<file path="src/rtl/btn_press_decoder_if.sv">
// Pin-side and event-side signals of the button press decoder.
// The decoder takes the slave modport; whoever drives the pin and consumes events takes master.
interface btn_press_decoder_if;
   logic btn_n;
   logic pressed;
   logic short_press;
   logic long_press;
   logic repeat_press;

   modport master (
      output btn_n,
      input  pressed,
      input  short_press,
      input  long_press,
      input  repeat_press
   );

   modport slave (
      input  btn_n,
      output pressed,
      output short_press,
      output long_press,
      output repeat_press
   );
endinterface

</file>
<file path="src/rtl/btn_press_decoder.sv">
// Raw active-low button pin -> synchronised, debounced level plus single-cycle
// short / long / auto-repeat press events for the colour/PWM sequencer.
//
// state     | meaning
// ----------+-----------------------------------------------------------
// ST_IDLE   | button released, waiting for debounced press
// ST_HELD   | press in progress, counting towards long-press threshold
// ST_LONG   | long press reported, emitting repeat pulses until release
module btn_press_decoder #(
   parameter int unsigned DEBOUNCE_COUNT = 480_000,
   parameter int unsigned LONG_COUNT     = 48_000_000,
   parameter int unsigned REPEAT_COUNT   = 12_000_000
) (
   input logic                CLK,
   input logic                RST_N,
   btn_press_decoder_if.slave bus
);

   localparam logic [1:0] ST_IDLE = 2'd0;
   localparam logic [1:0] ST_HELD = 2'd1;
   localparam logic [1:0] ST_LONG = 2'd2;

   localparam logic [31:0] DB_LAST   = 32'(DEBOUNCE_COUNT - 1);
   localparam logic [31:0] LONG_LAST = 32'(LONG_COUNT - 1);
   localparam logic [31:0] REP_LAST  = (REPEAT_COUNT == 0) ? 32'd0 : 32'(REPEAT_COUNT - 1);

   logic        s1_q, s1_d;
   logic        s2_q, s2_d;
   logic        raw;
   logic        pressed_q, pressed_d;
   logic [31:0] db_cnt_q, db_cnt_d;
   logic [1:0]  state_q, state_d;
   logic [31:0] hold_cnt_q, hold_cnt_d;
   logic [31:0] rep_cnt_q, rep_cnt_d;
   logic        short_q, short_d;
   logic        long_q, long_d;
   logic        repeat_q, repeat_d;

   assign raw = ~s2_q;

   always_comb begin
      s1_d      = bus.btn_n;
      s2_d      = s1_q;
      pressed_d = pressed_q;
      db_cnt_d  = '0;
      // Any cycle where raw agrees with the debounced level restarts the count.
      if (raw != pressed_q) begin
         if (db_cnt_q == DB_LAST) begin
            pressed_d = raw;
         end else begin
            db_cnt_d = db_cnt_q + 32'd1;
         end
      end
   end

   always_comb begin
      state_d    = state_q;
      hold_cnt_d = hold_cnt_q;
      rep_cnt_d  = rep_cnt_q;
      short_d    = 1'b0;
      long_d     = 1'b0;
      repeat_d   = 1'b0;
      case (state_q)
         ST_IDLE: begin
            if (pressed_q) begin
               state_d    = ST_HELD;
               hold_cnt_d = '0;
            end
         end
         ST_HELD: begin
            // Release is tested first so it wins over reaching the long threshold.
            if (!pressed_q) begin
               short_d = 1'b1;
               state_d = ST_IDLE;
            end else if (hold_cnt_q == LONG_LAST) begin
               long_d    = 1'b1;
               rep_cnt_d = '0;
               state_d   = ST_LONG;
            end else begin
               hold_cnt_d = hold_cnt_q + 32'd1;
            end
         end
         ST_LONG: begin
            if (!pressed_q) begin
               state_d = ST_IDLE;
            end else if (REPEAT_COUNT != 0) begin
               if (rep_cnt_q == REP_LAST) begin
                  repeat_d  = 1'b1;
                  rep_cnt_d = '0;
               end else begin
                  rep_cnt_d = rep_cnt_q + 32'd1;
               end
            end
         end
         default: begin
            state_d = ST_IDLE;
         end
      endcase
   end

   always_ff @(posedge CLK or negedge RST_N) begin
      if (!RST_N) begin
         s1_q       <= 1'b1;
         s2_q       <= 1'b1;
         pressed_q  <= 1'b0;
         db_cnt_q   <= '0;
         state_q    <= ST_IDLE;
         hold_cnt_q <= '0;
         rep_cnt_q  <= '0;
         short_q    <= 1'b0;
         long_q     <= 1'b0;
         repeat_q   <= 1'b0;
      end else begin
         s1_q       <= s1_d;
         s2_q       <= s2_d;
         pressed_q  <= pressed_d;
         db_cnt_q   <= db_cnt_d;
         state_q    <= state_d;
         hold_cnt_q <= hold_cnt_d;
         rep_cnt_q  <= rep_cnt_d;
         short_q    <= short_d;
         long_q     <= long_d;
         repeat_q   <= repeat_d;
      end
   end

   assign bus.pressed      = pressed_q;
   assign bus.short_press  = short_q;
   assign bus.long_press   = long_q;
   assign bus.repeat_press = repeat_q;

endmodule

</file>
<file path="src/flat_wrapper.sv">
// flat-port wrapper written by rule: the top's interface ports become plain ports
module btn_press_decoder_flat 
#(
   parameter int unsigned DEBOUNCE_COUNT = 480_000,
   parameter int unsigned LONG_COUNT     = 48_000_000,
   parameter int unsigned REPEAT_COUNT   = 12_000_000
)
  (CLK, RST_N, bus_btn_n, bus_pressed, bus_short_press, bus_long_press, bus_repeat_press);
  btn_press_decoder_if bus_i ();
  input logic CLK;
  input logic RST_N;
  input wire logic [$bits(bus_i.btn_n)-1:0] bus_btn_n;
  output wire logic [$bits(bus_i.pressed)-1:0] bus_pressed;
  output wire logic [$bits(bus_i.short_press)-1:0] bus_short_press;
  output wire logic [$bits(bus_i.long_press)-1:0] bus_long_press;
  output wire logic [$bits(bus_i.repeat_press)-1:0] bus_repeat_press;
  assign bus_i.btn_n = bus_btn_n;
  assign bus_pressed = bus_i.pressed;
  assign bus_short_press = bus_i.short_press;
  assign bus_long_press = bus_i.long_press;
  assign bus_repeat_press = bus_i.repeat_press;
  btn_press_decoder #(.DEBOUNCE_COUNT(DEBOUNCE_COUNT), .LONG_COUNT(LONG_COUNT), .REPEAT_COUNT(REPEAT_COUNT)) u_core (.CLK(CLK), .RST_N(RST_N), .bus(bus_i));
endmodule
</file>
<file path="config.mk">
export PLATFORM = asap7
export DESIGN_NAME = btn_press_decoder_flat
export DESIGN_NICKNAME = d
export VERILOG_FILES = /design/src/rtl/btn_press_decoder_if.sv /design/src/rtl/btn_press_decoder.sv /design/src/flat_wrapper.sv
export SDC_FILE = /design/constraint.sdc
export NUM_CORES = 1
export LEC_CHECK = 0
export BUFFER_PORTS_ARGS = -buffer_cell BUFx3_ASAP7_75t_R
export CAP_MARGIN = 0
export CORE_MARGIN = 1.5
export CORE_UTILIZATION = 30
export CORNER = BC
export CTS_BUF_LIST = BUFx2_ASAP7_75t_R BUFx4_ASAP7_75t_R BUFx8_ASAP7_75t_R
export DETAILED_ROUTE_END_ITERATION = 10
export HOLD_SLACK_MARGIN = 6.0
export PLACE_DENSITY_LB_ADDON = 0.1
export SYNTH_ARGS = -nofsm -noshare
export SYNTH_HDL_FRONTEND = slang
export SYNTH_SLANG_ARGS = --single-unit
</file>
<file path="constraint.sdc">
# times in ps, capacitances in fF
create_clock -name CLK -period 380 [get_ports CLK]
set_input_delay 38 -clock CLK [delete_from_list [all_inputs] [get_ports CLK]]
set_output_delay 38 -clock CLK [all_outputs]
set_load 5 [all_outputs]
</file>
==> impl_metrics.json, run 1 <==
{
  "synthAdderAreaFrac": 0,
  "rows": 61,
  "nNetsFinal": 675,
  "finalCriticalPeriod_ps": 299.9,
  "first_global_vias": 5258,
  "vias_per_cell": 7.271,
  "crit_chain": "OR3x1, OR3x1, OR2x2, OR3x1, OA211x2, AO21x1",
  "cts_resized": 0,
  "cpMaxStageDelayCell": "OR3x1",
  "power_leakage_nw": 39.75,
  "pwr-share-comb": 0.054,
  "dp.cells": 779,
  "clk_pin_slew_ps": 24,
  "synth_comb_area_leader": "simple AND/OR/NAND/NOR gates",
  "worst_pin_slew_ps": 151.2,
  "power_frac_clock": 0.479,
  "dpl_cell_area_um2": 89.70,
  "synth_flop_cell": "DFFASRHQNx1",
  "hold_path_class": "in -> async",
  "initial_utilization": 0.3027,
  "setup-violations-final": 0,
  "clk_latency_ps": 52,
  "hold_violations": 0,
  "area_delta_synth_final_pct": 10.85,
  "cp_data_arrival_time_ps": 348,
  "wirelength_um": 1661,
  "io_pins": 7,
  "clock_skew_ps": 4.404,
  "synthArstFlopShare": 1.000,
  "critPathRequiredTime_ps": 428,
  "fin_cells": 798,
  "maxCapViolations": 0,
  "reg2reg_setup_slack_ps": 80,
  "die-area_um2": 384.0,
  "critPathMostFrequentCell": "OR3x1",
  "period_share": 0.7893,
  "hpwl_um": 1119,
  "synthTopCellsByArea": "DFFASRHQNx1 (48%), OR3x1 (4.9%), OR4x1 (4.3%), OAI21x1 (4.0%), AND3x1 (3.9%)",
  "cts_hold_buf": 4,
  "power.total_uw": 484.6,
  "p_per_area_nw_per_um2": 5290,
  "ys_seq_area_frac": 0.4771,
  "synth_area_leader_cell": "DFFASRHQNx1",
  "vias": 5802,
  "max_freq_mhz": 3334,
  "cts_sinks": 104,
  "ys_warn_count": 1,
  "clockBufferDepth": 2,
  "fillers": 1326,
  "synthXorXnorAreaFrac": 0.01359,
  "synth-compound-area-share": 0.1639,
  "internal-power_uw": 316.8,
  "switching_share": 0.3461,
  "netlist_area_um2": 82.64,
  "fin_util": 0.3355,
  "die_x_um": 19.60,
  "grt_max_degree": 52,
  "antenna_cells": 0,
  "synth.ff_latch_count": 104,
  "drtIter0Drc": 221,
  "cts_root_buffer": "BUFx4",
  "critPathMaxFanout": 20,
  "p_seq_frac": 0.467,
  "syn_area_per_cell_um2": 0.1452,
  "yosys-top-cells-count": "DFFASRHQNx1 (104), INVx1 (52), OR3x1 (46), AND3x1 (37), OR4x1 (35)",
  "setup_tns_ps": 0,
  "grt_overflow": 0,
  "routedWlPerCell_um": 2.081,
  "r2r.worst_path.cells": 6,
  "htree_num_levels": 3,
  "die_y_um": 19.60,
  "maxSlewHeadroom": 0.5276,
  "port_buffers": 6,
  "design.core.area_um2": 273.0,
  "grt_usage": 0.05205,
  "synthCells": 569,
  "worst_setup_path_start_kind": "register",
  "critPathMaxStageDelay_ps": 59,
  "cts_tree": "built",
  "postCtsSetupRepairBufs": 0,
  "switchingPower_uw": 167.7,
  "route.detailed.drc": 0,
  "timing.rr.start": "u_core.hold_cnt_q[1]$_DFFE_PN0P_",
  "r2r-end": "u_core.rep_cnt_q[28]$_DFFE_PN0P_",
  "grt_first_pass_wirelength_um": 2659,
  "drv_slew": 0,
  "outcome": "finished clean",
  "post-synth-top-count-cell": "DFFASRHQNx1",
  "ant_nets": 0,
  "vdd_drop_max_uv": 1419,
  "criticalPathCategory": "reg -> reg",
  "cp-end-kind": "register",
  "stdcell_area_um2": 91.61,
  "synthSimpleGateAreaFrac": 0.2957,
  "drive_above_1_share": 0.1464,
  "synth_top_area_frac": 0.4771,
  "gp_congestion": 0.5526,
  "rsz0062_at_grt": "false",
  "cts-buffers-inserted": 9,
  "ys_types": 31,
  "firstDrtPassIters": 4
}
==> area by class of cell <==
cell class              instances  area [um^2]  area share
flip-flops and latches        104        39.42      0.4304
multi-input cells             388        39.10      0.4269
clock inverters                 4       0.3499    0.003820
repair buffers                 13        1.079     0.01178
inverters                      52        2.274     0.02483
well taps                     122        3.558     0.03883
clock buffers                  11        1.268     0.01385
tie cells                     104        4.549     0.04966
==> worst max-delay path, delay by kind of cell (launching register included) <==
| kind | cells | cell delay [ps] |
|---|---|---|
| AND/OR/NAND/NOR | 4 | 170 |
| flip-flops | 1 | 52 |
| AO/OA/AOI/OAI | 2 | 69 |
==> per-layer routing <==
metal,wire (um),part of all wire,global-route usage
M2,743,0.45,0.1251
M3,821,0.49,0.1052
M5,29,0.017,0.01481
M6,0,0,0
M7,0,0,0
M4,66,0.040,0.008563
==> cells in the final DEF, fill, tap and decap left out <==
cell type | synthesis | layout
AND2x2 | 10 | 10
AND3x1 | 37 | 37
AND4x1 | 22 | 22
AND5x1 | 3 | 3
AO21x1 | 29 | 29
AO22x1 | 6 | 6
AO32x1 | 10 | 10
AOI211x1 | 2 | 2
AOI21x1 | 17 | 17
AOI22x1 | 2 | 2
BUFx2 | 21 | 4
BUFx3 | 3 | 9
BUFx4 | 0 | 9
BUFx8 | 0 | 2
DFFASRHQNx1 | 104 | 104
INVx1 | 52 | 52
INVx3 | 0 | 1
INVx4 | 0 | 2
INVx5 | 0 | 1
NAND2x1 | 32 | 32
NAND2x2 | 1 | 1
NAND3x1 | 2 | 2
NOR2x1 | 25 | 25
NOR2x2 | 1 | 1
NOR3x1 | 3 | 3
OA211x2 | 8 | 8
OA21x2 | 19 | 19
OAI21x1 | 28 | 28
OAI22x1 | 2 | 2
OR2x2 | 25 | 25
OR3x1 | 46 | 46
OR4x1 | 35 | 35
OR5x1 | 16 | 16
TIEHIx1 | 1 | 104
XNOR2x2 | 4 | 4
XOR2x2 | 3 | 3
==> power groups by stage <==
stage	Sequential, mW	Combinational, mW	Clock (mW)
final	0.226	0.0264	0.232
after global routing	0.226	0.0287	0.249
after CTS	0.226	0.0264	0.239
after detailed placement	0.234	0.0255	0
after global placement	0.234	0.0254	0
after floorplan	0.234	0.0153	0
==> logic make-up after synthesis <==
logic type | count (synthesis)
buf+inv | 76
flops | 104
xor+xnor | 7
simple gates | 258
other cells | 1
compound gates | 123
==> worst max-delay path by stage <==
| stage | startpoint | endpoint | cells after the start |
|---|---|---|---|
| floorplan | u_core.rep_cnt_q[0]$_DFFE_PN0P_ | u_core.rep_cnt_q[25]$_DFFE_PN0P_ | 8 |
| global placement | u_core.hold_cnt_q[1]$_DFFE_PN0P_ | u_core.rep_cnt_q[28]$_DFFE_PN0P_ | 6 |
| detailed placement | u_core.hold_cnt_q[1]$_DFFE_PN0P_ | u_core.rep_cnt_q[28]$_DFFE_PN0P_ | 6 |
| CTS | u_core.hold_cnt_q[1]$_DFFE_PN0P_ | u_core.rep_cnt_q[28]$_DFFE_PN0P_ | 6 |
| global route | u_core.hold_cnt_q[1]$_DFFE_PN0P_ | u_core.rep_cnt_q[28]$_DFFE_PN0P_ | 6 |
| finish | u_core.hold_cnt_q[1]$_DFFE_PN0P_ | u_core.rep_cnt_q[28]$_DFFE_PN0P_ | 6 |
==> sequential cells by signal, indices dropped and copies added, names as in the netlist <==
| signal | cells |
|---|---|
| u_core.bus.long_press | 1 |
| u_core.bus.pressed | 1 |
| u_core.bus.repeat_press | 1 |
| u_core.bus.short_press | 1 |
| u_core.db_cnt_q | 32 |
| u_core.hold_cnt_q | 32 |
| u_core.rep_cnt_q | 32 |
| u_core.s1_q | 1 |
| u_core.s2_q | 1 |
| u_core.state_q | 2 |
==> stage by stage <==
step	worst slack, ps	hold slack [ps]
detailed placement	86.20	33.47
global placement	89.84	33.31
finish	80.07	11.93
global route	72.65	14.35
CTS	83.46	13.27
floorplan	122.8	12.21
Power figures use the tool's default switching activity.
==> inputs of run 2 (changes only) <==
Settings changed: ABC_AREA from default to 1.
Clock period 380 ps to 265 ps, I/O delays scaled along.
==> run 2 against run 1 <==
Hold slack improved by 3.8 ps. Via count increased by 26%. Final cell count increased by 43%. Critical path type unchanged. Largest cell class is now multi-input combinational cells. Highest routed layer unchanged.
==> impl_metrics.json, run 2 <==
{
  "vdd_drop_max_uv": 2734,
  "p_per_area_nw_per_um2": 5802,
  "grt_overflow": 0,
  "cp_data_arrival_time_ps": 283,
  "layout_commonest_cell": "NAND2x1",
  "yosys-top-cells-count": "NAND2x1 (153), NOR2x1 (147), DFFASRHQNx1 (104), INVx1 (94), OAI21x1 (66)",
  "initial_utilization": 0.3040,
  "worst_pin_slew_ps": 136.3,
  "antenna_cells": 0,
  "gp_congestion": 0.5547,
  "cp-end-kind": "register",
  "seqCellArea_um2": 39.42,
  "post-synth-top-count-cell": "NAND2x1",
  "synthArstFlopShare": 1.000,
  "wl_m4_um": 70,
  "first_global_vias": 6732,
  "cts_tree": "built",
  "maxSlewHeadroom": 0.5739,
  "critPathRequiredTime_ps": 305,
  "grt_max_degree": 38,
  "worst_setup_path_start_kind": "register",
  "synthTopCellsByArea": "DFFASRHQNx1 (35%), NAND2x1 (12%), NOR2x1 (11%), OAI21x1 (6.8%), NAND3x1 (6.4%)",
  "netlist_area_um2": 112.6,
  "cts_root_buffer": "BUFx4",
  "critPathMaxFanout": 7,
  "internal-power_uw": 448.6,
  "clk_pin_slew_ps": 25,
  "p_seq_frac": 0.449,
  "synth.ff_latch_count": 104,
  "drtIter0Drc": 120,
  "clock_skew_ps": 5.340,
  "clockBufferDepth": 2,
  "largestRegisters": "u_core.db_cnt_q (32), u_core.hold_cnt_q (32), u_core.rep_cnt_q (32)",
  "synth_area_leader_cell": "DFFASRHQNx1",
  "outcome": "finished clean",
  "ys_types": 31,
  "synth-compound-area-share": 0.1140,
  "criticalPathCategory": "reg -> reg",
  "die-area_um2": 500.7,
  "hpwl_um": 1718,
  "power_leakage_nw": 60.87,
  "ant_nets": 0,
  "design.core.area_um2": 370.6,
  "port_buffers": 6,
  "power_frac_clock": 0.489,
  "firstDrtPassIters": 3,
  "clk_latency_ps": 54,
  "vias_per_cell": 6.407,
  "die_y_um": 22.38,
  "die_x_um": 22.38,
  "wl_m2_um": 1066,
  "route.detailed.drc": 0,
  "synthSimpleGateAreaFrac": 0.4141,
  "synth_flop_cell": "DFFASRHQNx1",
  "synthXorXnorAreaFrac": 0.04983,
  "dp.cells": 1113,
  "nNetsFinal": 994,
  "wirelength_um": 2325,
  "period_share": 0.9163,
  "mostFrequentLayoutCells": "NAND2x1 (153), NOR2x1 (147), DFFASRHQNx1 (104), TIEHIx1 (104), INVx1 (94)",
  "cts-buffers-inserted": 9,
  "htree_num_levels": 3,
  "syn_area_per_cell_um2": 0.1299,
  "synthAdderAreaFrac": 0,
  "max_freq_mhz": 4118,
  "cts_resized": 0,
  "area_delta_synth_final_pct": 10.28,
  "grt_first_pass_wirelength_um": 3674,
  "pwr-share-comb": 0.062,
  "hold_path_class": "in -> reg",
  "fillers": 1871,
  "switching_share": 0.3775,
  "routedWlPerCell_um": 2.043,
  "m3_length_um": 1164,
  "finalCriticalPeriod_ps": 242.8,
  "setup-violations-final": 0,
  "fin_cells": 1138,
  "synth_top_area_frac": 0.3500,
  "synthCells": 867,
  "postCtsSetupRepairBufs": 0,
  "multiInputGateArea_um2": 65.10,
  "vias": 7291,
  "maxCapViolations": 0,
  "setup_tns_ps": 0,
  "switchingPower_uw": 272.0,
  "ys_seq_area_frac": 0.3500,
  "cts_sinks": 104,
  "drv_slew": 0,
  "rows": 71,
  "synth_comb_area_leader": "simple AND/OR/NAND/NOR gates",
  "hold_violations": 0,
  "ys_warn_count": 1,
  "rsz0062_at_grt": "false",
  "io_pins": 7,
  "drive_above_1_share": 0.1647,
  "grt_usage": 0.05746
}
## run 2: final timing paths
path,from,end,slack [ps],cells after the start
worst min-delay path,bus_btn_n,u_core.s1_q$_DFF_PN1_,16,5
worst max-delay path,u_core.rep_cnt_q[1]$_DFFE_PN0P_,u_core.rep_cnt_q[29]$_DFFE_PN0P_,22,8
worst max register to register,u_core.rep_cnt_q[1]$_DFFE_PN0P_,u_core.rep_cnt_q[29]$_DFFE_PN0P_,22,8
max in group asynchronous,RST_N,u_core.db_cnt_q[1]$_DFF_PN0_,192,5
min in group asynchronous,RST_N,u_core.hold_cnt_q[27]$_DFFE_PN0P_,20,5
worst min register to register,u_core.s1_q$_DFF_PN1_,u_core.s2_q$_DFF_PN1_,36,1
## run 2: cell families (layout without fill, tap and decap cells)
group / Yosys count / in the layout
buffers and inverters: 137 / 163
xor gates and xnor gates: 35 / 35
AOI/OAI and AO/OA: 115 / 115
DFF: 104 / 104
other: 1 / 104
and+or+nand+nor: 475 / 475
## run 2: metrics by stage
stage / util / setup slack, ps / instance area (um^2) / power [mW] / hold slack (ps)
2_1_floorplan: - / 50.85 / 117.2 / 0.3590 / 0.7083
3_3_place_gp: 0.3272 / 26.03 / 121.3 / 0.3766 / 26.86
3_5_place_dp: 0.3272 / 24.50 / 121.3 / 0.3766 / 26.79
4_1_cts: 0.3352 / 21.05 / 124.2 / 0.7362 / 12.19
5_1_grt: 0.3352 / 9.251 / 124.2 / 0.7586 / 11.06
6_report: 0.3352 / 22.18 / 124.2 / 0.7207 / 15.76
## run 2: per-layer routing
| layer | vias to the layer above | part of all wire | GRT usage |
|---|---|---|---|
| M7 | - | 0 | 0 |
| M1 | 2886 | - | - |
| M5 | 0 | 0.010 | 0.009203 |
| M4 | 18 | 0.030 | 0.01394 |
| M6 | 0 | 0 | 0 |
| M2 | 4265 | 0.46 | 0.1389 |
| M3 | 122 | 0.50 | 0.1163 |
## run 2: repair_timing
action	CTS	global route
hold buffers	9	0
setup endpoints to repair	0	0
endpoints found under the hold margin	36	0
## run 2: power groups by stage
stage / Combinational (mW) / Sequential (mW) / Clock, mW
finish: 0.0447 / 0.323 / 0.353
global route: 0.0488 / 0.324 / 0.386
CTS: 0.0454 / 0.323 / 0.368
detailed placement: 0.0420 / 0.335 / 0
global placement: 0.0421 / 0.335 / 0
floorplan: 0.0246 / 0.334 / 0
## run 2: cell type report
| type | count | area share |
|---|---|---|
| multi-input combinational | 625 | 0.5241 |
| sequential | 104 | 0.3174 |
| tie | 104 | 0.03662 |
| timing repair buffer | 50 | 0.03556 |
| inverter | 97 | 0.03451 |
| tap | 142 | 0.03333 |
| clock inverter | 6 | 0.009742 |
| clock buffer | 10 | 0.008803 |
## run 2: critical path, cell delays in order, from the launching register on
cell	delay [ps]
DFFASRHQNx1	59
NOR2x2	20
NAND2x2	21
NOR2x1	30
NAND2x1	33
NOR2x1	20
NAND3x1	20
NOR2x1	11
AOI21x1	11
==> inputs of run 3 (changes only) <==
Settings changed: CORE_UTILIZATION 30 to 50.
==> run 3 against run 2 <==
Fmax up 2.2%. Clock power down 7.9%. Power is 3.8% lower. Clock skew grew 0.86 ps. Design area shrank 1.0%. Utilization is 22 points higher. Final cell count is 2.8% lower. Clock-buffer cell count decreased by 1.
==> impl_metrics.json, run 3 (synthesis results as in run 2) <==
{
  "firstDrtPassIters": 3,
  "io_pins": 7,
  "timing.rr.start": "u_core.rep_cnt_q[1]$_DFFE_PN0P_",
  "layout_setup_ws_ps": 27.49,
  "cts_root_buffer": "BUFx4",
  "cts_sinks": 104,
  "cpMaxStageDelayCell": "DFFASRHQNx1",
  "port_buffers": 6,
  "route.detailed.drc": 0,
  "htree_num_levels": 3,
  "grt_overflow": 0,
  "worst_setup_path_start_kind": "register",
  "power_frac_clock": 0.469,
  "clock_skew_ps": 6.201,
  "maxCapViolations": 0,
  "routedWlPerCell_um": 1.806,
  "die_x_um": 18.01,
  "vias_per_cell": 6.528,
  "grt_usage": 0.07706,
  "area_delta_synth_final_pct": 9.151,
  "ant_nets": 0,
  "p_per_area_nw_per_um2": 5641,
  "crit_chain": "NOR2x2, NAND2x2, NOR2x1, NAND2x1, NOR2x1, NAND3x1, NOR2x1, AOI21x1",
  "maxSlewHeadroom": 0.7197,
  "finalCriticalPeriod_ps": 237.5,
  "fillers": 1260,
  "max_freq_mhz": 4210,
  "startpoint": "u_core.rep_cnt_q[1]$_DFFE_PN0P_",
  "setup-violations-final": 0,
  "min-delay-start": "bus_btn_n",
  "critPathMaxFanout": 8,
  "first_global_vias": 6736,
  "cp-end-kind": "register",
  "vias": 7220,
  "gp_congestion": 0.5724,
  "antenna_cells": 0,
  "critPathMostFrequentCell": "NOR2x1",
  "drive_above_1_share": 0.1647,
  "clk_latency_ps": 53,
  "path_buf_inv": 0,
  "grt_first_pass_wirelength_um": 3255,
  "design.core.area_um2": 222.1,
  "layout_commonest_cell": "NAND2x1",
  "cts_tree": "built",
  "path_delay_family": "simple AND/OR/NAND/NOR gates",
  "period_share": 0.8963,
  "clk_pin_slew_ps": 28,
  "drtIter0Drc": 94,
  "internal-power_uw": 432.9,
  "drv_slew": 0,
  "vdd_drop_max_uv": 2375,
  "critPathMaxStageDelay_ps": 59,
  "rsz0062_at_grt": "false",
  "hold_violations": 0,
  "rows": 55,
  "hpwl_um": 1523,
  "wirelength_um": 1997,
  "clockBufferDepth": 2,
  "worst_pin_slew_ps": 89.70,
  "die_y_um": 18.01,
  "switching_share": 0.3757,
  "pwr-share-comb": 0.065,
  "switchingPower_uw": 260.6,
  "largestRegisters": "u_core.db_cnt_q (32), u_core.hold_cnt_q (32), u_core.rep_cnt_q (32)",
  "setup_tns_ps": 0,
  "power_leakage_nw": 60.45,
  "mostFrequentLayoutCells": "NAND2x1 (153), NOR2x1 (147), DFFASRHQNx1 (104), TIEHIx1 (104), INVx1 (94)",
  "p_seq_frac": 0.466,
  "die-area_um2": 324.3,
  "nNetsFinal": 994,
  "hold_path_class": "in -> reg",
  "preCtsSetupSlack_ps": 32.98,
  "outcome": "finished clean",
  "grt_max_degree": 36,
  "criticalPathCategory": "reg -> reg",
  "postCtsSetupRepairBufs": 0,
  "cts-buffers-inserted": 9,
  "critPathRequiredTime_ps": 304,
  "cp_data_arrival_time_ps": 276,
  "initial_utilization": 0.5071
}
-- run 3: metrics by stage --
step	instances	hold slack [ps]	utilization	total power [mW]	instance area [um^2]
3_3_place_gp	1081	26.80	0.5417	0.3760	120.3
5_1_grt	1106	14.87	0.5535	0.7204	123.0
3_5_place_dp	1081	26.79	0.5417	0.3760	120.3
4_1_cts	1106	15.40	0.5535	0.7004	123.0
6_report	1106	16.31	0.5535	0.6935	123.0
2_1_floorplan	970	0.7083	-	0.3590	117.2
-- run 3: worst min-delay path: cells and delay by family --
kind	cells	cell delay, ps
buffers and inverters	5	57
-- run 3: final timing paths --
check                                                         to  slack [ps]  cells after the start
worst max-delay path            u_core.rep_cnt_q[29]$_DFFE_PN0P_          27                      8
worst min register to register             u_core.s2_q$_DFF_PN1_          32                      1
worst min-delay path                       u_core.s1_q$_DFF_PN1_          16                      5
max in group asynchronous          u_core.db_cnt_q[27]$_DFF_PN0_         204                      5
worst max register to register  u_core.rep_cnt_q[29]$_DFFE_PN0P_          27                      8
min in group asynchronous           u_core.db_cnt_q[9]$_DFF_PN0_          20                      5
-- run 3: cell type report --
cell class | instances | area [um^2] | area share
clock buffer | 9 | 0.9185 | 0.007471
clock inverter | 7 | 1.050 | 0.008538
inverter | 97 | 4.287 | 0.03486
multi-input combinational | 625 | 65.10 | 0.5295
sequential | 104 | 39.42 | 0.3206
tap | 110 | 3.208 | 0.02609
tie | 104 | 4.549 | 0.03700
timing repair buffer | 50 | 4.418 | 0.03593
-- run 3: power by group through the flow --
stage               registers, mW  clock network [mW]  logic (mW)
CTS                         0.323               0.332      0.0449
global placement            0.335                   0      0.0415
global route                0.324               0.348      0.0484
detailed placement          0.335                   0      0.0415
finish                      0.323               0.325      0.0448
floorplan                   0.334                   0      0.0246
-- run 3: timing repair --
item                                   CTS  global route
endpoints found under the hold margin   27             0
hold buffers                             9             0
gates resized for setup                  0             0
-- run 3: metal layers --
layer	vias up	routed length, um	global-route usage
M1	2885	-	-
M4	17	100	0.01036
M3	226	996	0.1573
M6	0	0	0
M7	-	0	0
M5	0	24	0.01589
M2	4092	875	0.1908
